## src/rtl/button_event_scheduler.sv

```systemverilog
// button_event_scheduler
// Turns four debounced button levels into discrete PRESS / RELEASE / LONG /
// REPEAT events. A round-robin arbiter feeds a small first-word-fall-through
// FIFO, and the consumer drains it over a valid/ready handshake.
// Build option: define BUTTON_AUTO_REPEAT_EN to emit REPEAT events while a
// button stays held after LONG. Without it the hold counter saturates in LONG
// and REPEAT (code 3) is never produced.

module button_event_scheduler #(
  parameter int TICK_DIV     = 50000,
  parameter int LONG_TICKS   = 40,
  parameter int REPEAT_TICKS = 10,
  parameter int FIFO_DEPTH   = 4
) (
  input  logic       clk,
  input  logic       rst,
  input  logic [3:0] button_in,
  output logic       evt_valid,
  input  logic       evt_ready,
  output logic [1:0] evt_code,
  output logic [1:0] evt_id,
  output logic       evt_lost,
  input  logic       evt_lost_clr
);

  localparam int DIV_W = (TICK_DIV > 1) ? $clog2(TICK_DIV) : 1;
  localparam int AW    = $clog2(FIFO_DEPTH);
  localparam int CW    = AW + 1;

  localparam logic [DIV_W-1:0] DIV_LAST  = DIV_W'(TICK_DIV - 1);
  localparam logic [7:0]       LONG_LIM  = 8'(LONG_TICKS);
  localparam logic [CW-1:0]    FULL_CNT  = CW'(FIFO_DEPTH);

  // A configuration outside the legal ranges freezes the hold timers instead
  // of producing meaningless LONG/REPEAT timing.
  localparam bit CFG_OK = (LONG_TICKS >= 1) && (LONG_TICKS <= 255) &&
                          (REPEAT_TICKS >= 1) && (REPEAT_TICKS <= 255) &&
                          (FIFO_DEPTH >= 2) &&
                          ((FIFO_DEPTH & (FIFO_DEPTH - 1)) == 0);

  localparam logic [1:0] CODE_PRESS   = 2'd0;
  localparam logic [1:0] CODE_RELEASE = 2'd1;
  localparam logic [1:0] CODE_LONG    = 2'd2;
`ifdef BUTTON_AUTO_REPEAT_EN
  localparam logic [1:0] CODE_REPEAT  = 2'd3;
  localparam logic [7:0] REP_LIM      = 8'(REPEAT_TICKS);
`endif

  typedef enum logic [1:0] {
    ST_IDLE,
    ST_HELD,
    ST_LONG
  } btn_state_t;

  logic [DIV_W-1:0] div_cnt;
  logic             tick;

  logic [3:0] prev;
  logic [3:0] rise;
  logic [3:0] fall;

  btn_state_t state_q [4];
  btn_state_t state_d [4];
  logic [7:0] hold_q  [4];
  logic [7:0] hold_d  [4];
  logic [3:0] set_long;

  logic [3:0] pend_press;
  logic [3:0] pend_long;
  logic [3:0] pend_rel;
  logic [3:0] any_pend;
`ifdef BUTTON_AUTO_REPEAT_EN
  logic [3:0] set_rep;
  logic [3:0] pend_rep;
  logic [3:0] clr_rep;
`endif

  logic [1:0] rr_ptr;
  logic [1:0] scan_id;
  logic [1:0] grant_id;
  logic [1:0] grant_code;
  logic       grant_vld;
  logic [3:0] grant_sel;
  logic [3:0] clr_press;
  logic [3:0] clr_long;
  logic [3:0] clr_rel;
  logic       lost_now;

  logic [3:0]    fifo_mem [FIFO_DEPTH];
  logic [AW-1:0] wr_ptr;
  logic [AW-1:0] rd_ptr;
  logic [CW-1:0] count;
  logic          full;
  logic          push;
  logic          pop;

  assign tick = CFG_OK && (div_cnt == DIV_LAST);
  assign rise = button_in & ~prev;
  assign fall = ~button_in & prev;

  // Free-running divider that produces one hold-timer tick every TICK_DIV clocks.
  always_ff @(posedge clk or posedge rst) begin
    if (rst) begin
      div_cnt <= '0;
    end else if (div_cnt == DIV_LAST) begin
      div_cnt <= '0;
    end else begin
      div_cnt <= div_cnt + 1'b1;
    end
  end

  // Previous button levels for edge detection.
  always_ff @(posedge clk or posedge rst) begin
    if (rst) begin
      prev <= '0;
    end else begin
      prev <= button_in;
    end
  end

  // Per-button hold FSM state and hold counters.
  always_ff @(posedge clk or posedge rst) begin
    if (rst) begin
      for (int i = 0; i < 4; i++) begin
        state_q[i] <= ST_IDLE;
        hold_q[i]  <= '0;
      end
    end else begin
      for (int i = 0; i < 4; i++) begin
        state_q[i] <= state_d[i];
        hold_q[i]  <= hold_d[i];
      end
    end
  end

  // Hold FSM next state: a release always wins, otherwise ticks advance the timer.
  always_comb begin
    set_long = '0;
`ifdef BUTTON_AUTO_REPEAT_EN
    set_rep = '0;
`endif
    for (int i = 0; i < 4; i++) begin
      state_d[i] = state_q[i];
      hold_d[i]  = hold_q[i];
      case (state_q[i])
        ST_IDLE: begin
          if (rise[i]) begin
            state_d[i] = ST_HELD;
            hold_d[i]  = '0;
          end
        end
        ST_HELD: begin
          if (fall[i]) begin
            state_d[i] = ST_IDLE;
          end else if (tick) begin
            if (hold_q[i] + 8'd1 == LONG_LIM) begin
              set_long[i] = 1'b1;
              hold_d[i]   = '0;
              state_d[i]  = ST_LONG;
            end else begin
              hold_d[i] = hold_q[i] + 8'd1;
            end
          end
        end
        ST_LONG: begin
          if (fall[i]) begin
            state_d[i] = ST_IDLE;
          end else if (tick) begin
`ifdef BUTTON_AUTO_REPEAT_EN
            if (hold_q[i] + 8'd1 == REP_LIM) begin
              set_rep[i] = 1'b1;
              hold_d[i]  = '0;
            end else begin
              hold_d[i] = hold_q[i] + 8'd1;
            end
`else
            if (hold_q[i] != 8'hFF) begin
              hold_d[i] = hold_q[i] + 8'd1;
            end
`endif
          end
        end
        default: begin
          state_d[i] = ST_IDLE;
        end
      endcase
    end
  end

  // Round-robin pick of the next button with pending work, then its highest-priority event.
  always_comb begin
    any_pend = pend_press | pend_long | pend_rel;
`ifdef BUTTON_AUTO_REPEAT_EN
    any_pend = any_pend | pend_rep;
`endif
    grant_id = rr_ptr;
    scan_id  = '0;
    for (int j = 3; j >= 0; j--) begin
      scan_id = rr_ptr + 2'(j);
      if (any_pend[scan_id]) begin
        grant_id = scan_id;
      end
    end
    grant_vld = (|any_pend) && !full;
    grant_sel = 4'b0001 << grant_id;
    if ((pend_press & grant_sel) != 4'b0000) begin
      grant_code = CODE_PRESS;
    end else if ((pend_long & grant_sel) != 4'b0000) begin
      grant_code = CODE_LONG;
`ifdef BUTTON_AUTO_REPEAT_EN
    end else if ((pend_rep & grant_sel) != 4'b0000) begin
      grant_code = CODE_REPEAT;
`endif
    end else begin
      grant_code = CODE_RELEASE;
    end
    clr_press = (grant_vld && grant_code == CODE_PRESS)   ? grant_sel : 4'b0000;
    clr_long  = (grant_vld && grant_code == CODE_LONG)    ? grant_sel : 4'b0000;
    clr_rel   = (grant_vld && grant_code == CODE_RELEASE) ? grant_sel : 4'b0000;
`ifdef BUTTON_AUTO_REPEAT_EN
    clr_rep   = (grant_vld && grant_code == CODE_REPEAT)  ? grant_sel : 4'b0000;
`endif
  end

  // A loss is a set landing on a bit that is already pending and not being granted now.
  always_comb begin
    lost_now = |((rise & pend_press & ~clr_press) |
                 (set_long & pend_long & ~clr_long) |
                 (fall & pend_rel & ~clr_rel));
`ifdef BUTTON_AUTO_REPEAT_EN
    lost_now = lost_now | (|(set_rep & pend_rep & ~clr_rep));
`endif
  end

  // Pending event bits, round-robin pointer and the sticky loss flag.
  always_ff @(posedge clk or posedge rst) begin
    if (rst) begin
      pend_press <= '0;
      pend_long  <= '0;
      pend_rel   <= '0;
`ifdef BUTTON_AUTO_REPEAT_EN
      pend_rep   <= '0;
`endif
      rr_ptr     <= '0;
      evt_lost   <= 1'b0;
    end else begin
      pend_press <= (pend_press & ~clr_press) | rise;
      pend_long  <= (pend_long & ~clr_long) | set_long;
      pend_rel   <= (pend_rel & ~clr_rel) | fall;
`ifdef BUTTON_AUTO_REPEAT_EN
      pend_rep   <= (pend_rep & ~clr_rep) | set_rep;
`endif
      if (grant_vld) begin
        rr_ptr <= grant_id + 2'd1;
      end
      if (lost_now) begin
        evt_lost <= 1'b1;
      end else if (evt_lost_clr) begin
        evt_lost <= 1'b0;
      end
    end
  end

  assign push      = grant_vld;
  assign pop       = evt_valid & evt_ready;
  assign full      = (count == FULL_CNT);
  assign evt_valid = (count != '0);
  assign evt_code  = fifo_mem[rd_ptr][3:2];
  assign evt_id    = fifo_mem[rd_ptr][1:0];

  // Event FIFO storage, pointers and occupancy; the head is always visible.
  always_ff @(posedge clk or posedge rst) begin
    if (rst) begin
      for (int k = 0; k < FIFO_DEPTH; k++) begin
        fifo_mem[k] <= '0;
      end
      wr_ptr <= '0;
      rd_ptr <= '0;
      count  <= '0;
    end else begin
      if (push) begin
        fifo_mem[wr_ptr] <= {grant_code, grant_id};
        wr_ptr           <= wr_ptr + 1'b1;
      end
      if (pop) begin
        rd_ptr <= rd_ptr + 1'b1;
      end
      if (push && !pop) begin
        count <= count + 1'b1;
      end else if (pop && !push) begin
        count <= count - 1'b1;
      end
    end
  end

endmodule
```

## config.mk

```make
export PLATFORM = ihp-sg13g2
export DESIGN_NAME = button_event_scheduler
export DESIGN_NICKNAME = d
export VERILOG_FILES = /design/src/rtl/button_event_scheduler.sv
export SDC_FILE = /design/constraint.sdc
export NUM_CORES = 1
export LEC_CHECK = 0
export CAP_MARGIN = 20
export CORE_MARGIN = 18
export CORE_UTILIZATION = 65
export CTS_CLUSTER_DIAMETER = 40
export DETAILED_ROUTE_END_ITERATION = 6
export DONT_BUFFER_PORTS = 1
export PLACE_DENSITY = 0.91
export SYNTH_ARGS = -nofsm -noshare
export SYNTH_HDL_FRONTEND = slang
export SYNTH_SLANG_ARGS = --single-unit
```

## constraint.sdc

```tcl
create_clock -name clk -period 5.43 [get_ports clk]
set_input_delay 0.8145 -clock clk [delete_from_list [all_inputs] [get_ports clk]]
set_output_delay 0.8145 -clock clk [all_outputs]
set_load 0.05 [all_outputs]
```

## ihp-sg13g2_excerpts/config.mk

```make
# From ihp-sg13g2/config.mk (excerpt)
# The design's config.mk overrides what is set with ?=.
export DONT_USE_CELLS += \
sg13g2_lgcp_1 \
sg13g2_sighold \
sg13g2_slgcp_1 \
sg13g2_dfrbp_2
export IO_PLACER_V ?= Metal2
export IO_PLACER_H ?= Metal3
export MIN_ROUTING_LAYER    ?= Metal2
export MAX_ROUTING_LAYER    ?= Metal5
```

## ihp-sg13g2_excerpts/tech.lef

```lef
# From ihp-sg13g2/lef/sg13g2_tech.lef (excerpt)
LAYER Metal2
  TYPE ROUTING ;
  DIRECTION VERTICAL ;
  PITCH 0.48 ;
  WIDTH 0.20 ;
END Metal2
LAYER Metal3
  TYPE ROUTING ;
  DIRECTION HORIZONTAL ;
  PITCH 0.42 ;
  WIDTH 0.20 ;
END Metal3
LAYER Metal4
  TYPE ROUTING ;
  DIRECTION VERTICAL ;
  PITCH 0.48 ;
  WIDTH 0.20 ;
END Metal4
LAYER Metal5
  TYPE ROUTING ;
  DIRECTION HORIZONTAL ;
  PITCH 0.42 ;
  WIDTH 0.20 ;
END Metal5
# From ihp-sg13g2/lef/sg13g2_stdcell.lef (excerpt)
SITE CoreSite
  CLASS CORE ;
  SIZE 0.48 BY 3.78 ;
END CoreSite
```

## ihp-sg13g2_excerpts/setRC.tcl

```tcl
# From ihp-sg13g2/setRC.tcl (excerpt)
# kohm/um and pF/um, for estimates until the routed wires are extracted.
set_layer_rc -layer Metal2 -resistance 2.53519E-03 -capacitance 1.69121E-04
set_layer_rc -layer Metal3 -resistance 1.54329E-03 -capacitance 1.82832E-04
set_layer_rc -layer Metal4 -resistance 6.31424E-04 -capacitance 1.66454E-04
set_layer_rc -layer Metal5 -resistance 6.84051E-04 -capacitance 8.57431E-05
set_wire_rc -signal -resistance 2.07259E-03 -capacitance 1.73072E-04
set_wire_rc -clock -resistance 2.48603E-03 -capacitance 1.44812E-04
```

## ihp-sg13g2_excerpts/cells.lib

```liberty
/* An excerpt, not the whole library; the values are those that the flow read. It holds, for a
   selection of cell families, the type with the most instances after synthesis of the first run. It
   also covers part of the worst setup path after synthesis of the first run. Delay tables are given
   for some arcs of that path. Where several tables fit an arc's edges, the slowest sets its delay;
   tables that set no delay on this path are left out. Other cells, attributes and tables are
   omitted. */
/* ihp-sg13g2/lib/sg13g2_stdcell_typ_1p20V_25C.lib */
library (sg13g2_stdcell_typ_1p20V_25C) {
  delay_model : table_lookup;
  capacitive_load_unit (1,pf);
  leakage_power_unit : "1pW";
  time_unit : "1ns";
  voltage_unit : "1V";
  nom_temperature : 25;
  nom_voltage : 1.2;
  operating_conditions (sg13g2_stdcell_typ_1p20V_25C) {
    process : 1;
    temperature : 25;
    voltage : 1.2;
  }
  lu_table_template (TIMING_DELAY_7x7ds1) {
    variable_1 : input_net_transition;
    variable_2 : total_output_net_capacitance;
  }
  cell (sg13g2_a221oi_1) {
    area : 14.5152;
    pin (Y) {
      direction : "output";
      function : "!((A1*A2)+(B1*B2)+C1)";
      timing () {
        related_pin : "A1";
        timing_sense : negative_unate;
        timing_type : combinational;
        when : "(A2 * B1 * !B2 * !C1)";
        cell_rise (TIMING_DELAY_7x7ds1) {
          index_1 ("0.0186, 0.0966, 0.174, 0.3294, 0.6408, 1.263, 2.5074");
          index_2 ("0.001, 0.0234, 0.039, 0.0648, 0.108, 0.18, 0.3");
          values ( \
            "0.10679, 0.30735, 0.444921, 0.671691, 1.05128, 1.68375, 2.7378", \
            "0.135137, 0.3378, 0.475713, 0.703604, 1.08316, 1.71695, 2.77014", \
            "0.154811, 0.360753, 0.498959, 0.72667, 1.1073, 1.73988, 2.79421", \
            "0.183059, 0.401952, 0.541986, 0.770378, 1.15091, 1.784, 2.83895", \
            "0.219355, 0.471195, 0.61993, 0.854234, 1.2376, 1.87153, 2.92674", \
            "0.256057, 0.574737, 0.74316, 0.998888, 1.39894, 2.04265, 3.09675", \
            "0.29415, 0.717137, 0.92849, 1.22462, 1.67253, 2.3567, 3.43885" \
          );
        }
      }
    }
    pin (A1) {
      direction : "input";
      capacitance : 0.00296655;
    }
    pin (A2) {
      direction : "input";
      capacitance : 0.00300247;
    }
    pin (B1) {
      direction : "input";
      capacitance : 0.00292453;
    }
    pin (B2) {
      direction : "input";
      capacitance : 0.00302059;
    }
    pin (C1) {
      direction : "input";
      capacitance : 0.0028559;
    }
  }
  cell (sg13g2_dfrbpq_1) {
    area : 48.9888;
    cell_leakage_power : 510.516;
    pin (Q) {
      direction : "output";
      function : "IQ";
    }
    pin (CLK) {
      direction : "input";
      capacitance : 0.00276968;
    }
    pin (D) {
      direction : "input";
      capacitance : 0.00141962;
    }
    pin (RESET_B) {
      direction : "input";
      capacitance : 0.00508666;
    }
    ff (IQ,IQN) {
      clear : "RESET_B'";
      clocked_on : "CLK";
      next_state : "D";
    }
  }
  cell (sg13g2_inv_1) {
    area : 5.4432;
    pin (Y) {
      direction : "output";
      function : "!(A)";
      timing () {
        related_pin : "A";
        timing_sense : negative_unate;
        timing_type : combinational;
        cell_fall (TIMING_DELAY_7x7ds1) {
          index_1 ("0.0186, 0.0966, 0.174, 0.3294, 0.6408, 1.263, 2.5074");
          index_2 ("0.001, 0.0234, 0.039, 0.0648, 0.108, 0.18, 0.3");
          values ( \
            "0.0198838, 0.0721482, 0.106608, 0.163526, 0.258838, 0.417664, 0.68239", \
            "0.0396842, 0.11785, 0.155482, 0.21366, 0.309006, 0.467732, 0.732414", \
            "0.0504068, 0.151895, 0.196172, 0.259858, 0.357974, 0.517016, 0.781368", \
            "0.0639681, 0.20284, 0.259958, 0.33725, 0.447722, 0.613551, 0.87889", \
            "0.0825663, 0.278092, 0.355484, 0.457674, 0.59548, 0.788178, 1.07181", \
            "0.10692, 0.382434, 0.493138, 0.633677, 0.820791, 1.06594, 1.40599", \
            "0.138582, 0.518518, 0.678865, 0.883179, 1.1421, 1.4823, 1.92415" \
          );
        }
      }
    }
    pin (A) {
      direction : "input";
      capacitance : 0.00286745;
    }
  }
  cell (sg13g2_nand2_1) {
    area : 7.2576;
    cell_leakage_power : 81.2456;
    pin (Y) {
      direction : "output";
      function : "!(A*B)";
    }
    pin (A) {
      direction : "input";
      capacitance : 0.00288593;
    }
    pin (B) {
      direction : "input";
      capacitance : 0.00297812;
    }
  }
  cell (sg13g2_nor2_1) {
    area : 7.2576;
    pin (Y) {
      direction : "output";
      function : "!(A+B)";
      timing () {
        related_pin : "B";
        timing_sense : negative_unate;
        timing_type : combinational;
        cell_fall (TIMING_DELAY_7x7ds1) {
          index_1 ("0.0186, 0.0966, 0.174, 0.3294, 0.6408, 1.263, 2.5074");
          index_2 ("0.001, 0.0234, 0.039, 0.0648, 0.108, 0.18, 0.3");
          values ( \
            "0.0219387, 0.0737406, 0.108211, 0.165142, 0.260506, 0.419373, 0.68405", \
            "0.0431965, 0.119781, 0.157191, 0.215366, 0.310773, 0.469518, 0.734276", \
            "0.0545436, 0.154157, 0.198188, 0.261703, 0.359724, 0.518755, 0.783124", \
            "0.0688692, 0.205559, 0.262306, 0.339533, 0.449556, 0.615191, 0.880689", \
            "0.0873237, 0.280785, 0.358076, 0.459941, 0.597672, 0.790102, 1.0737", \
            "0.10902, 0.384406, 0.495475, 0.63532, 0.822689, 1.06863, 1.40788", \
            "0.131103, 0.515321, 0.67762, 0.882984, 1.14255, 1.48329, 1.92656" \
          );
        }
      }
    }
    pin (A) {
      direction : "input";
      capacitance : 0.00304068;
    }
    pin (B) {
      direction : "input";
      capacitance : 0.00291906;
    }
  }
  cell (sg13g2_o21ai_1) {
    area : 9.072;
    cell_leakage_power : 126.64;
    pin (Y) {
      direction : "output";
      function : "!((A1+A2)*B1)";
    }
    pin (A1) {
      direction : "input";
      capacitance : 0.00337155;
    }
    pin (A2) {
      direction : "input";
      capacitance : 0.0033406;
    }
    pin (B1) {
      direction : "input";
      capacitance : 0.00320963;
    }
  }
}
```

; ---- Word-level counts from Yosys, hierarchy flattened
; Index checks and enable logic that the tools add are counted.
[totals]
ff_bits = 98
input_bits = 8
output_inout_bits = 6
[classes]
addsub = 13
order_cmp = 7
n_eq_ne = 56
n_shift = 1
n_mux = 100
bitwise_logic = 28
reduce_logical = 34
[ops]
columns = operator, count
row1 = $mux W8, 28
row2 = $pmux W8 S3, 4
row3 = $ne A2 B2 Y1 const B, 28
row4 = $and A4 B4 Y4, 13
row5 = $mux W2, 26
row6 = $add A8 B1 Y8 const B, 4
row7 = $eq A8 B6 Y1 const B, 4
row8 = $ne A8 B8 Y1 const B, 4
row9 = $or A4 B4 Y4, 7
row10 = $reduce_and A7 Y1, 4
row11 = $mux W4, 6
row12 = $ne A3 B3 Y1 const B, 8
row13 = $pmux W2 S3, 4
row14 = $mux W1, 22
row15 = $not A4 Y4, 5
row16 = $add A16 B1 Y16 const B, 1
row17 = $bwmux W16, 1
row18 = $eq A16 B16 Y1 const B, 1
row19 = $mux W16, 1
row20 = $reduce_and A4 Y1, 4
row21 = $reduce_bool A3 Y1, 5
row22 = $lt A2 B3 Y1 const B, 4
row23 = $eq A2 B1 Y1 const B, 5
row24 = $eq A2 B2 Y1 const B, 5
row25 = other kinds (20), 45

; ---- Logic depth before layout (Yosys ltp)
; Gate-level depths: netlist of the first run.
[logic_depth]
ltp_word = 22
depth_mapped = 12
ltp_nobuf = 8

; ---- Worst setup path after synthesis of the first run
; No wires, ideal clock.
[synth_timing]
kind = input to register
start = input port button_in[2]
end = register hold_q[10] (netlist name)
setup_time_ns = 0.127
t_arrival_ns = 1.502
slack_ns = 3.801
path_stages = 8
path_buffers = 2
path_cell_list = inv_1 -> a221oi_1 -> buf_1 -> nor2_1 -> buf_2 -> nor4_1 -> a21oi_1 -> o21ai_1
[synth_between]
elab_chain_cells = 4
[synth_lines]
columns = element, line_no
row1 = from (decl), 17  ; input logic [3:0] button_in,
row2 = $not A4 Y4, 99  ; assign fall = ~button_in & prev;
row3 = $and A4 B4 Y4, 99
row4 = $ne A2 B2 Y1 (no line), n/a
row5 = $reduce_and A7 Y1 (no line) *, n/a
row6 = "to (signal, indexed assignment)", 131  ; hold_q[i] <= hold_d[i];
row7 = to (decl), 64  ; logic [7:0] hold_q [4];
; Mark *: on every way between the ends. The rest lies on a longest branch, timed or not.
; A chain may end at the register's enable or synchronous reset.

; ---- Final worst setup path of the first run
[layout_timing]
start = register div_cnt[0]
end = register hold_q[11] (netlist name)
[layout_between]
elab_chain_cells = 3
[layout_lines]
columns = element, line_no
row1 = from (decl), 55  ; logic [DIV_W-1:0] div_cnt;
row2 = from (signal assigned), 108  ; div_cnt <= div_cnt + 1'b1;
row3 = $eq A16 B16 Y1 *, 97  ; assign tick = CFG_OK && (div_cnt == DIV_LAST);
row4 = $ne A2 B2 Y1 (no line), n/a
row5 = $reduce_and A7 Y1 (no line) *, n/a
; Marks and branches as above.

; ---- The excerpt's cells in the synthesized netlist of the first run
[synth_cells_by_type]
columns = cell, count, area_um2
row1 = dfrbpq_1, 98, 4800.9
row2 = nand2_1, 77, 558.8
row3 = o21ai_1, 71, 644.1
row4 = nor2_1, 48, 348.4
row5 = inv_1, 33, 179.6
row6 = a221oi_1, 9, 130.6
row7 = types not in the excerpt (28), 294, 3174.9
row8 = all cells, 630, 9837.4

; ---- Slew, load and delay along the worst setup path after synthesis of the first run
; No wires, ideal clock.
[synth_launch]
kind = input to register
port_arrival_ns = 0.8145
[synth_arcs]
columns = cell, pins, edge_in_out, input_transition_ns, load_pF, arc_delay_ns
row1 = inv_1, A -> Y, rise -> fall, 0.0000, 0.0089, 0.0314
row2 = a221oi_1, A1 -> Y, fall -> rise, 0.0298, 0.0023, 0.1224
row3 = buf_1, A -> X, rise -> rise, 0.0999, 0.0179, 0.1340
row4 = nor2_1, B -> Y, rise -> fall, 0.0832, 0.0080, 0.0620
row5 = buf_2, A -> X, fall -> fall, 0.0437, 0.0305, 0.1126
row6 = nor4_1, C -> Y, fall -> rise, 0.0588, 0.0030, 0.1333
row7 = a21oi_1, B1 -> Y, rise -> fall, 0.1177, 0.0031, 0.0550
row8 = o21ai_1, B1 -> Y, fall -> rise, 0.0476, 0.0014, 0.0366
[synth_capture]
t_arrival_ns = 1.5018
t_required_ns = 5.3027
slack_ns = 3.8008

==> run_results.csv, run 1 <==
group,metric,value,unit
clock_network,cts_resized,0,
route,via_count,4532,
global_route,grt_pass1_vias,4347,
pwr,switching_power,0.6150,mW
global_route,grt_use_total,8.534,%
synth,ys_types,34,
floorplanning,num_rows,32,
pwr,p_leak,347.4,nW
timing,timing.final.crit_share,36.02,%
route,drtAntennaViolNets,0,
synth,syn_inst,630,
final_layout,num-nets-final,644,
route,drc,0,
synth,yosysTopAreaCell,"dfrbpq_1",
floorplanning,start_util,66.45,%
worst_setup_path,worstSetupPathType,"flip-flop to flip-flop",
route,viasPerCell,6.994,
timing,fmax,511.3,MHz
route,routedWlPerCell,23.95,µm
synth,synth_mux_area_share,2.656,%
clock_network,clockBufferDepth,2,
final_layout,postLayoutCoreUtil,68.71,%
route,drt_iter0_drc,302,
floorplanning,chipWidth,159.0,µm
clock_network,post-cts-setup-buffers,0,
synth,synth_simple_gate_area_share,27.09,%
synth,synthTopCellsByCount,"dfrbpq_1, nand2_1, o21ai_1",
worst_setup_path,cp-end-kind,"flip-flop",
global_route,grt_pass1_wl,26050,µm
pwr,power.internal,1.636,mW
place,gp_congestion,0.4687,
clock_network,cts_made_buffers,17,
pwr,p_sw_share,27.31,%
clock_network,cts_root_buffer,"buf_4",
clock_network,holdBufCountCts,0,
route,wl_metal4,853,µm
timing,holdWs,0.2847,ns
place,dpl.hpwl,11710,µm
timing,setup_viol,0,
pwr,ir_worst_vdd,0.002923,V
timing,worst_pin_slew,0.4409,ns
timing,rsz0062_at_grt,"false",
synth,synth_comb_area_leader,"simple AND/OR/NAND/NOR gates",
timing,finalClockSkew,0.005473,ns
pwr,power.clock.fraction,18.3,%
timing,timing.setup.tns,0,ns
worst_setup_path,path_cells,"and4_1, nand3_1, a221oi_1, nor2_1, buf_1, nor3_1, a21oi_1, o21ai_1",
route,wl_metal2,8425,µm
floorplanning,dieArea,0.02529,mm²
clock_network,path_clk_slew,0.04,ns
timing,period_needed,1.956,ns
synth,synth_xor_area_share,2.951,%
place,portBuffers,0,
pwr,p_seq_share,57.7,%
floorplanning,fp.dieH,159.0,µm
clock_network,clock_latency,0.34,ns
synth,synth_ff_type,"dfrbpq_1",
timing,maxSlewHeadroom,82.42,%
timing,slew_violations,0,
synth,synth_seq_cells,98,
worst_setup_path,crit_path_start_kind,"flip-flop",
synth,yosys-top-cells-area,"dfrbpq_1, o21ai_1, nand2_1, nor2_1, a21oi_1",
floorplanning,fp.coreArea,0.01481,mm²
route,routed_wl,15520,µm
global_route,grt_max_degree,17,
synth,synth_nets,638,
floorplanning,io_pins,14,
worst_setup_path,cp_slowest_cell,"a221oi_1",
clock_network,h-tree-depth,4,
timing,drv_fanout,1,
run,drv_cap,0,
global_route,antenna_found_initial,0,
synth,synth_compound_area_share,13.41,%
route,drtPass1Iterations,4,
pwr,comb_power_share,24.0,%
synth,synth_most_common_cell,"dfrbpq_1",
worst_setup_path,required,5.64,ns
timing,hold_viol_final,0,
status,outcome,"complete, but fails checks",
clock_network,cts_tree,"done",
final_layout,drive_gt1_share,3.395,%
final_layout,syn2layout_area_growth,3.412,%
synth,yosys_warnings,1,
final_layout,n_antenna_cell,0,
worst_setup_path,cp_slowest_stage_delay,0.36,ns
synth,synth_top_cell_area_share,48.80,%
worst_hold_path,min_path_type,"flip-flop to flip-flop",
floorplanning,taps,0,
synth,yosysSeqAreaShare,48.80,%
status,violations,"fanout limit",
clock_network,cts.sinks,98,
worst_setup_path,crit_arrival,2.17,ns
global_route,overflow,0,
synth,syn_avg_cell_area,15.62,µm²
synth,netlist_area,0.009838,mm²
route,wl_metal3,6212,µm
worst_setup_path,crit_fanout,7,
pwr,p_per_area,221.3,mW/mm²
-- sequential cells by signal (all words and copies together) (netlist names), 3 cells and up --
name / cells
prev: 4
pend_press: 4
hold_q: 32
pend_long: 4
fifo_mem: 16
state_q: 8
pend_rel: 4
div_cnt: 16
count: 3
-- final cells by class --
class,count,area (µm²)
Multi-Input combinational cell,460,4536
Clock buffer,17,391.9
Fill cell,671,4632
Sequential cell,98,4801
Clock inverter,14,76.20
Timing Repair Buffer,26,188.7
Inverter,33,179.6
-- worst max-delay path, delay by kind of cell, from the launching register on --
family | cells | cell delay, ns
and+or+nand+nor | 4 | 0.93
buffers and inverters | 1 | 0.17
AOI/OAI and AO/OA | 3 | 0.50
DFF | 1 | 0.23
-- placed cells by master, fill, tap and decap left out, types with 2 or more instances in the layout --
cell type / count
dfrbpq_1: 98
nand2_1: 77
o21ai_1: 71
nor2_1: 48
inv_1: 47
a21oi_1: 32
nand3_1: 26
nand2b_1: 26
buf_1: 26
nor3_1: 18
nor2b_1: 18
buf_8: 16
and2_1: 15
nand4_1: 13
xnor2_1: 13
a21o_1: 12
and4_1: 11
nor4_1: 11
or2_1: 10
a221oi_1: 9
a22oi_1: 8
or3_1: 7
nand3b_1: 7
xor2_1: 7
mux2_1: 6
and3_1: 4
mux4_1: 4
or4_1: 2
nor3_2: 2
-- stage by stage --
| step | instances | setup WS [ns] | cell area, µm² | total power, mW |
|---|---|---|---|---|
| after floorplan | 630 | 2.719 | 9838 | 1.753 |
| after global placement | 617 | 3.546 | 9705 | 1.814 |
| after detailed placement | 617 | 3.491 | 9705 | 1.842 |
| after CTS | 648 | 3.485 | 10170 | 2.255 |
| after global routing | 648 | 3.338 | 10170 | 2.358 |
| final | 648 | 3.474 | 10170 | 2.252 |
-- routing by layer --
metal	global-route usage [%]	vias up	share of wire [%]
Metal5	0	-	0.17
Metal1	-	2280	-
Metal2	23.75	2066	54
Metal3	11.66	182	40
Metal4	0.2673	4	5.5
-- cells by family (layout without fill, tap and decap cells) --
logic type,count (synthesis),after routing
AO/OA/AOI/OAI,133,133
XOR/XNOR,20,20
buffers and inverters,72,90
flip-flops,98,98
multiplexers,10,10
AND/OR/NAND/NOR,297,297
-- path summary, 6_finish.rpt --
kind	startpoint	endpoint	slack [ns]	cells past startpoint
setup / recovery	div_cnt[0]	hold_q[11]	3.47	8
hold / removal	fifo_mem[4]	fifo_mem[4]	0.28	2
setup reg to reg	div_cnt[0]	hold_q[11]	3.47	8
hold reg to reg	fifo_mem[4]	fifo_mem[4]	0.28	2
max in group asynchronous	rst	hold_q[21]	3.96	5
min in group asynchronous	rst	hold_q[4]	0.72	1
-- power by group through the flow --
stage | sequential (mW) | combinational [mW] | clock, mW
3_3_place_gp | 1.30 | 0.512 | 0
5_1_grt | 1.32 | 0.594 | 0.447
4_1_cts | 1.30 | 0.536 | 0.419
6_report | 1.30 | 0.540 | 0.412
3_5_place_dp | 1.31 | 0.533 | 0
2_1_floorplan | 1.25 | 0.499 | 0
Power figures use the tool's default switching activity.
==> run 2: changes to the inputs <==
--- a/config.mk
+++ b/config.mk
@@ -5,13 +5,14 @@
 export SDC_FILE = /design/constraint.sdc
 export NUM_CORES = 1
 export LEC_CHECK = 0
+export ABC_AREA = 1
 export CAP_MARGIN = 20
 export CORE_MARGIN = 18
-export CORE_UTILIZATION = 65
+export CORE_UTILIZATION = 57
 export CTS_CLUSTER_DIAMETER = 40
 export DETAILED_ROUTE_END_ITERATION = 6
 export DONT_BUFFER_PORTS = 1
-export PLACE_DENSITY = 0.91
+export PLACE_DENSITY = 0.85
 export SYNTH_ARGS = -nofsm -noshare
 export SYNTH_HDL_FRONTEND = slang
 export SYNTH_SLANG_ARGS = --single-unit
==> constraint.sdc (replaced) <==
create_clock -name clk -period 1.7 [get_ports clk]
set_input_delay 0.255 -clock clk [delete_from_list [all_inputs] [get_ports clk]]
set_output_delay 0.255 -clock clk [all_outputs]
set_load 0.05 [all_outputs]
==> run 2 against run 1 <==
The flow finishes with violations (fanout limit, setup timing). Hold slack lost 0.25 ns. Clock power grew to 3.2 times the previous value. Largest cell class unchanged. Combinational power grew to 7.2 times the previous value. Register-to-register slack lost 3.7 ns.
==> run_results.csv, run 2 <==
group,metric,value,unit
final_layout,fin_cells,807,
worst_hold_path,min_from,"button_in[1]",
floorplanning,fp.coreArea,0.01666,mm²
timing,setup_viol,14,
global_route,grt_use_total,8.336,%
final_layout,largest_register,"hold_q",
timing,timing.setup.tns,-1.393,ns
global_route,grt_max_degree,17,
place,dpl.hpwl,12220,µm
synth,syn_inst,663,
worst_setup_path,cp_slowest_cell,"dfrbpq_1",
route,drtPass1Iterations,5,
global_route,grt_pass1_wl,27540,µm
synth,netlist_area,0.009653,mm²
synth,synth_nets,671,
synth,yosys_warnings,1,
route,drt_iter0_drc,406,
final_layout,n_antenna_cell,0,
place,place_ws,-0.1656,ns
place,portBuffers,0,
worst_hold_path,holdPathStages,1,
floorplanning,num_rows,34,
worst_setup_path,cp_top_family,"simple AND/OR/NAND/NOR gates",
worst_setup_path,worstReg2RegStart,"pend_long[3]",
timing,timing.final.crit_share,114.6,%
worst_hold_path,min_path_type,"primary input to flip-flop",
clock_network,cts_root_buffer,"buf_4",
final_layout,largest_register_ffs,32,
pwr,p_leak,408.4,nW
timing,fmax,513.2,MHz
worst_setup_path,required,1.91,ns
clock_network,h-tree-depth,4,
final_layout,post-route-cell-area,0.01117,mm²
final_layout,final_cell_mix,"buf_1, inv_1, dfrbpq_1",
worst_setup_path,r2r_cells,20,
synth,synth_top_cell_area_share,49.74,%
timing,hold_viol_final,0,
synth,yosysTopAreaCell,"dfrbpq_1",
global_route,grt_pass1_vias,4737,
final_layout,biggestRegsByFlops,"hold_q (32), div_cnt (16), fifo_mem (16)",
synth,yosysSeqAreaShare,49.74,%
place,gp_congestion,0.4893,
timing,drv_fanout,1,
worst_setup_path,path_cells,"nor3_2, nand2_1, nand2_1, nor2_1, nor2_1, nand2_2, nand2_2, nand2_2, buf_1, buf_1, nand3_1, nor2_2, nor2_2, nand2_2, nor2_2, nand3_1, nand3_1, nand2_1, nor2_1, nand3_1",
status,violations,"fanout limit, setup timing",
final_layout,drive_gt1_share,15.24,%
synth,yosys-top-cells-area,"dfrbpq_1, nand2_1, inv_1, nor2_1, a21oi_1",
status,outcome,"complete, but fails checks",
timing,slew_violations,0,
synth,synth_most_common_cell,"nand2_1",
route,wl_metal2,9391,µm
pwr,ir_worst_vdd,0.02037,V
route,viasPerCell,6.139,
timing,rsz0062_at_grt,"true",
clock_network,cts.sinks,98,
worst_setup_path,r2r_setup_slack,-0.25,ns
worst_setup_path,worstSetupPathType,"flip-flop to flip-flop",
timing,period_needed,1.949,ns
clock_network,path_clk_slew,0.04,ns
clock_network,clockBufferDepth,2,
timing,finalClockSkew,0.007698,ns
clock_network,cts_made_buffers,17,
worst_setup_path,crit_arrival,2.15,ns
clock_network,clock_latency,0.34,ns
worst_setup_path,cp-end-kind,"flip-flop",
worst_setup_path,critPathBufInv,2,
floorplanning,start_util,57.95,%
synth,syn_avg_cell_area,14.56,µm²
synth,synth_seq_cells,98,
final_layout,fillers,809,
floorplanning,taps,0,
route,via_count,4954,
synth,ys_types,27,
timing,setup_ws,-0.2486,ns
run,drv_cap,0,
synth,synthTopCellsByCount,"nand2_1, dfrbpq_1, inv_1",
pwr,p_per_area,864.2,mW/mm²
final_layout,num-nets-final,803,
route,drc,0,
route,drtAntennaViolNets,0,
route,routed_wl,17030,µm
worst_setup_path,worst-path-stages,20,
floorplanning,fp.dieH,166.1,µm
global_route,antenna_found_initial,0,
global_route,overflow,0,
worst_setup_path,crit_fanout,5,
route,wl_metal3,6557,µm
synth,synth_ff_type,"dfrbpq_1",
route,routedWlPerCell,21.10,µm
timing,worst_pin_slew,0.4699,ns
place,dp_cells,730,
timing,maxSlewHeadroom,81.26,%
route,wl_metal4,1056,µm
floorplanning,io_pins,14,
worst_setup_path,cp_slowest_stage_delay,0.20,ns
place,place_area,0.01011,mm²
final_layout,layout_commonest_cell,"buf_1",
worst_setup_path,critPathLaunch,"pend_long[3]",
clock_network,cts_tree,"done",
floorplanning,dieArea,0.02760,mm²
final_layout,syn2layout_area_growth,15.68,%
floorplanning,chipWidth,166.1,µm
worst_setup_path,crit_path_start_kind,"flip-flop",
==> run 2: changes by cell type in the layout (fill, tap and decap cells not counted), sizes merged, moves of 8 or more <==
cell and delta:
a21oi +21, a221oi -8, and2 -15, and4 -11
buf +96, inv +64, nand2 +42, nand2b -21
nand3 +27, nor2 +32, nor4 -10, o21ai -25
or2 -10
==> run 2: report_power, final <==
part / internal (mW) / switching (mW)
sequential: 4.11 / 0.324
combinational: 1.49 / 2.41
clock: 0.735 / 0.586
total: 6.33 / 3.32
==> run 2: cell families after synthesis <==
kind of cell	share of synthesized area, %
buffers and inverters	7.538
xor gates and xnor gates	3.760
and+or+nand+nor	26.56
DFF	49.74
AOI/OAI and AO/OA	12.40
==> run 2: metal layers <==
layer | share of wire, % | global-route usage (%)
Metal2 | 55 | 23.23
Metal3 | 39 | 11.38
Metal4 | 6.2 | 0.2793
Metal5 | 0.14 | 0
==> run 2: what timing repair did <==
action	CTS	global route
pin swaps	19	31
setup endpoints to repair	23	61
gates cloned	0	0
setup buffers	25	26
hold buffers	4	0
gates resized for setup	15	50
hold endpoints to repair	4	0
==> run 2: through the flow <==
| stage | power, mW | util [%] | hold slack, ns |
|---|---|---|---|
| after floorplan | 6.887 | - | 0.2560 |
| after global placement | 7.583 | 60.71 | 0.2671 |
| after detailed placement | 7.791 | 60.71 | 0.2766 |
| after CTS | 9.288 | 65.03 | 0.02782 |
| after global routing | 10.24 | 67.04 | 0.01147 |
| final | 9.649 | 67.04 | 0.03711 |
==> run 2: cell type report <==
class,instances,area (µm²),area share (%)
flip-flops and latches,98,4812,43.09
inverters,97,564.3,5.054
clock inverters,14,76.20,0.6825
multi-input cells,455,4298,38.50
repair buffers,126,1023,9.165
clock buffers,17,391.9,3.510
==> run 2: worst paths after layout <==
path / to
min in group asynchronous: hold_q[23]
max in group asynchronous: div_cnt[4]
min: pend_press[1]
min reg2reg: div_cnt[1]
max reg2reg: evt_lost
max: evt_lost
==> run 3: changes to the inputs <==
--- a/config.mk
+++ b/config.mk
@@ -8,11 +8,11 @@
 export ABC_AREA = 1
 export CAP_MARGIN = 20
 export CORE_MARGIN = 18
-export CORE_UTILIZATION = 57
+export CORE_UTILIZATION = 63
 export CTS_CLUSTER_DIAMETER = 40
 export DETAILED_ROUTE_END_ITERATION = 6
 export DONT_BUFFER_PORTS = 1
-export PLACE_DENSITY = 0.85
+export PLACE_DENSITY = 0.88
 export SYNTH_ARGS = -nofsm -noshare
 export SYNTH_HDL_FRONTEND = slang
 export SYNTH_SLANG_ARGS = --single-unit
==> constraint.sdc (replaced) <==
create_clock -name clk -period 2.1 [get_ports clk]
set_input_delay 0.315 -clock clk [delete_from_list [all_inputs] [get_ports clk]]
set_output_delay 0.315 -clock clk [all_outputs]
set_load 0.05 [all_outputs]
==> run 3 against run 2 <==
The run ends with DRC, fanout limit unresolved. Sequential share of layout area increased by 3.3 points. Wire length fell by 8.9%. Non-clock buffer count shrank 77. Critical path type unchanged. Largest cell class unchanged. Highest routed layer unchanged.
==> run_results.csv, run 3 (synthesized netlist as in run 2, its figures left out) <==
group,metric,value,unit
route,drc,2,
timing,worst_pin_slew,0.4817,ns
route,drt_iter0_drc,318,
global_route,grt_pass1_wl,26130,µm
floorplanning,start_util,64.69,%
global_route,antenna_found_initial,0,
pwr,p_leak,350.8,nW
worst_setup_path,crit_arrival,2.22,ns
route,drtAntennaViolNets,0,
worst_setup_path,worstSetupPathType,"flip-flop to flip-flop",
timing,timing.setup.tns,0,ns
clock_network,cts_root_buffer,"buf_4",
floorplanning,taps,0,
worst_setup_path,crit_fanout,8,
pwr,ir_worst_vdd,0.01767,V
final_layout,n_antenna_cell,0,
final_layout,layout_commonest_cell,"inv_1",
floorplanning,chipWidth,159.8,µm
worst_setup_path,crit_path_start_kind,"flip-flop",
timing,finalClockSkew,0.007256,ns
pwr,comb_power_share,35.2,%
worst_hold_path,min_path_type,"primary input to flip-flop",
final_layout,num-nets-final,726,
global_route,grt_use_total,8.557,%
worst_setup_path,required,2.32,ns
final_layout,largest_register,"hold_q",
timing,maxSlewHeadroom,80.79,%
pwr,total_power,7.194,mW
timing,fmax,499.8,MHz
final_layout,largest_register_ffs,32,
status,outcome,"complete, but fails checks",
pwr,power.clock.fraction,14.9,%
clock_network,clockBufferDepth,2,
timing,setup_viol,0,
pwr,p_seq_share,49.9,%
place,portBuffers,0,
final_layout,syn2layout_area_growth,7.180,%
clock_network,cts_tree,"done",
timing,slew_violations,0,
pwr,switching_power,2.456,mW
clock_network,path_clk_slew,0.04,ns
clock_network,cts.sinks,98,
floorplanning,dieArea,0.02553,mm²
floorplanning,fp.dieH,159.8,µm
timing,timing.final.crit_share,95.28,%
pwr,p_sw_share,34.14,%
route,routed_wl,15520,µm
final_layout,final_cell_mix,"inv_1, nand2_1, dfrbpq_1",
status,violations,"DRC, fanout limit",
place,gp_congestion,0.4575,
route,viasPerCell,6.367,
floorplanning,io_pins,14,
global_route,grt_max_degree,17,
global_route,overflow,0,
worst_setup_path,cp-end-kind,"flip-flop",
floorplanning,num_rows,32,
run,drv_cap,0,
timing,period_needed,2.001,ns
clock_network,clock_latency,0.34,ns
pwr,p_per_area,695.4,mW/mm²
route,routedWlPerCell,21.26,µm
timing,hold_viol_final,0,
floorplanning,fp.coreArea,0.01492,mm²
place,dpl.hpwl,11790,µm
timing,rsz0062_at_grt,"true",
clock_network,cts_made_buffers,17,
timing,holdWs,0.1052,ns
final_layout,biggestRegsByFlops,"hold_q (32), div_cnt (16), fifo_mem (16)",
clock_network,h-tree-depth,4,
global_route,grt_pass1_vias,4459,
pwr,power.internal,4.737,mW
timing,drv_fanout,1,
final_layout,drive_gt1_share,7.808,%
route,via_count,4648,
route,drtPass1Iterations,7,
## run 3: cell types whose count changed in the layout (fill, tap and decap cells not counted), moves of 6 or more
cell and change:
nor2_1 +12, nand2_2 -18, inv_2 -9, buf_1 -67, nor2_2 -12, buf_2 -6, inv_1 +9, nand2_1 +18
## run 3: path summary, 6_finish.rpt
kind / startpoint / end / slack (ns) / depth (start not counted)
min in group asynchronous: rst / hold_q[22] / 0.18 / 1
worst max-delay path: rr_ptr[0] / evt_lost / 0.1 / 19
worst max register to register: rr_ptr[0] / evt_lost / 0.1 / 19
worst min register to register: div_cnt[1] / div_cnt[1] / 0.28 / 1
max in group asynchronous: rst / rd_ptr[1] / 1.29 / 4
worst min-delay path: button_in[1] / pend_press[1] / 0.11 / 1
## run 3: timing repair
item	4_1_cts	5_1_grt
setup buffers	0	12
resized for setup	0	2
hold endpoints to repair	4	0
hold buffers	4	0
setup endpoints to repair	0	8
## run 3: layer usage
layer	routed length, µm	global-route usage, %	vias to the layer above
Metal1	-	-	2363
Metal4	914	0.2308	4
Metal5	32	0	-
Metal3	6227	12.33	178
Metal2	8344	23.01	2103
## run 3: per-stage QoR
| stage | instances | setup WS [ns] | util [%] | area, µm² |
|---|---|---|---|---|
| after global routing | 730 | -0.05323 | 69.33 | 10350 |
| after detailed placement | 683 | 0.02858 | 65.11 | 9716 |
| final | 730 | 0.09904 | 69.33 | 10350 |
| after CTS | 718 | 0.009776 | 68.69 | 10250 |
| after floorplan | 663 | 0.4508 | - | 9654 |
| after global placement | 683 | 0.2001 | 65.11 | 9716 |
## run 3: final cells by class
class	count	area, µm²
clock buffers	17	391.9
inverters	97	547.9
clock inverters	14	76.20
repair buffers	49	397.4
flip-flops and latches	98	4803
multi-input cells	455	4130
fillers	664	4576
## run 3: worst max-delay path: stages, from the launching register on
cell	delay, ns
dfrbpq_2	0.26
xnor2_1	0.17
nand3_1	0.14
nand2_1	0.08
nand2_2	0.05
nand2_2	0.05
nand2_2	0.07
nand2_2	0.05
nand2_2	0.10
buf_1	0.11
nand3_1	0.06
nand2_2	0.07
inv_1	0.05
nand2_2	0.06
nor2_2	0.12
nand3_1	0.15
nand3_1	0.08
nand2_1	0.06
nor2_1	0.07
nand3_1	0.08
## run 3: power by group through the flow
stage               Clock (mW)  Sequential, mW  Combinational, mW
floorplan                    0            3.52               2.05
global placement             0            3.59               2.24
detailed placement           0            3.62               2.40
CTS                       1.10            3.59               2.42
global route              1.16            3.64               2.82
finish                    1.07            3.59               2.53
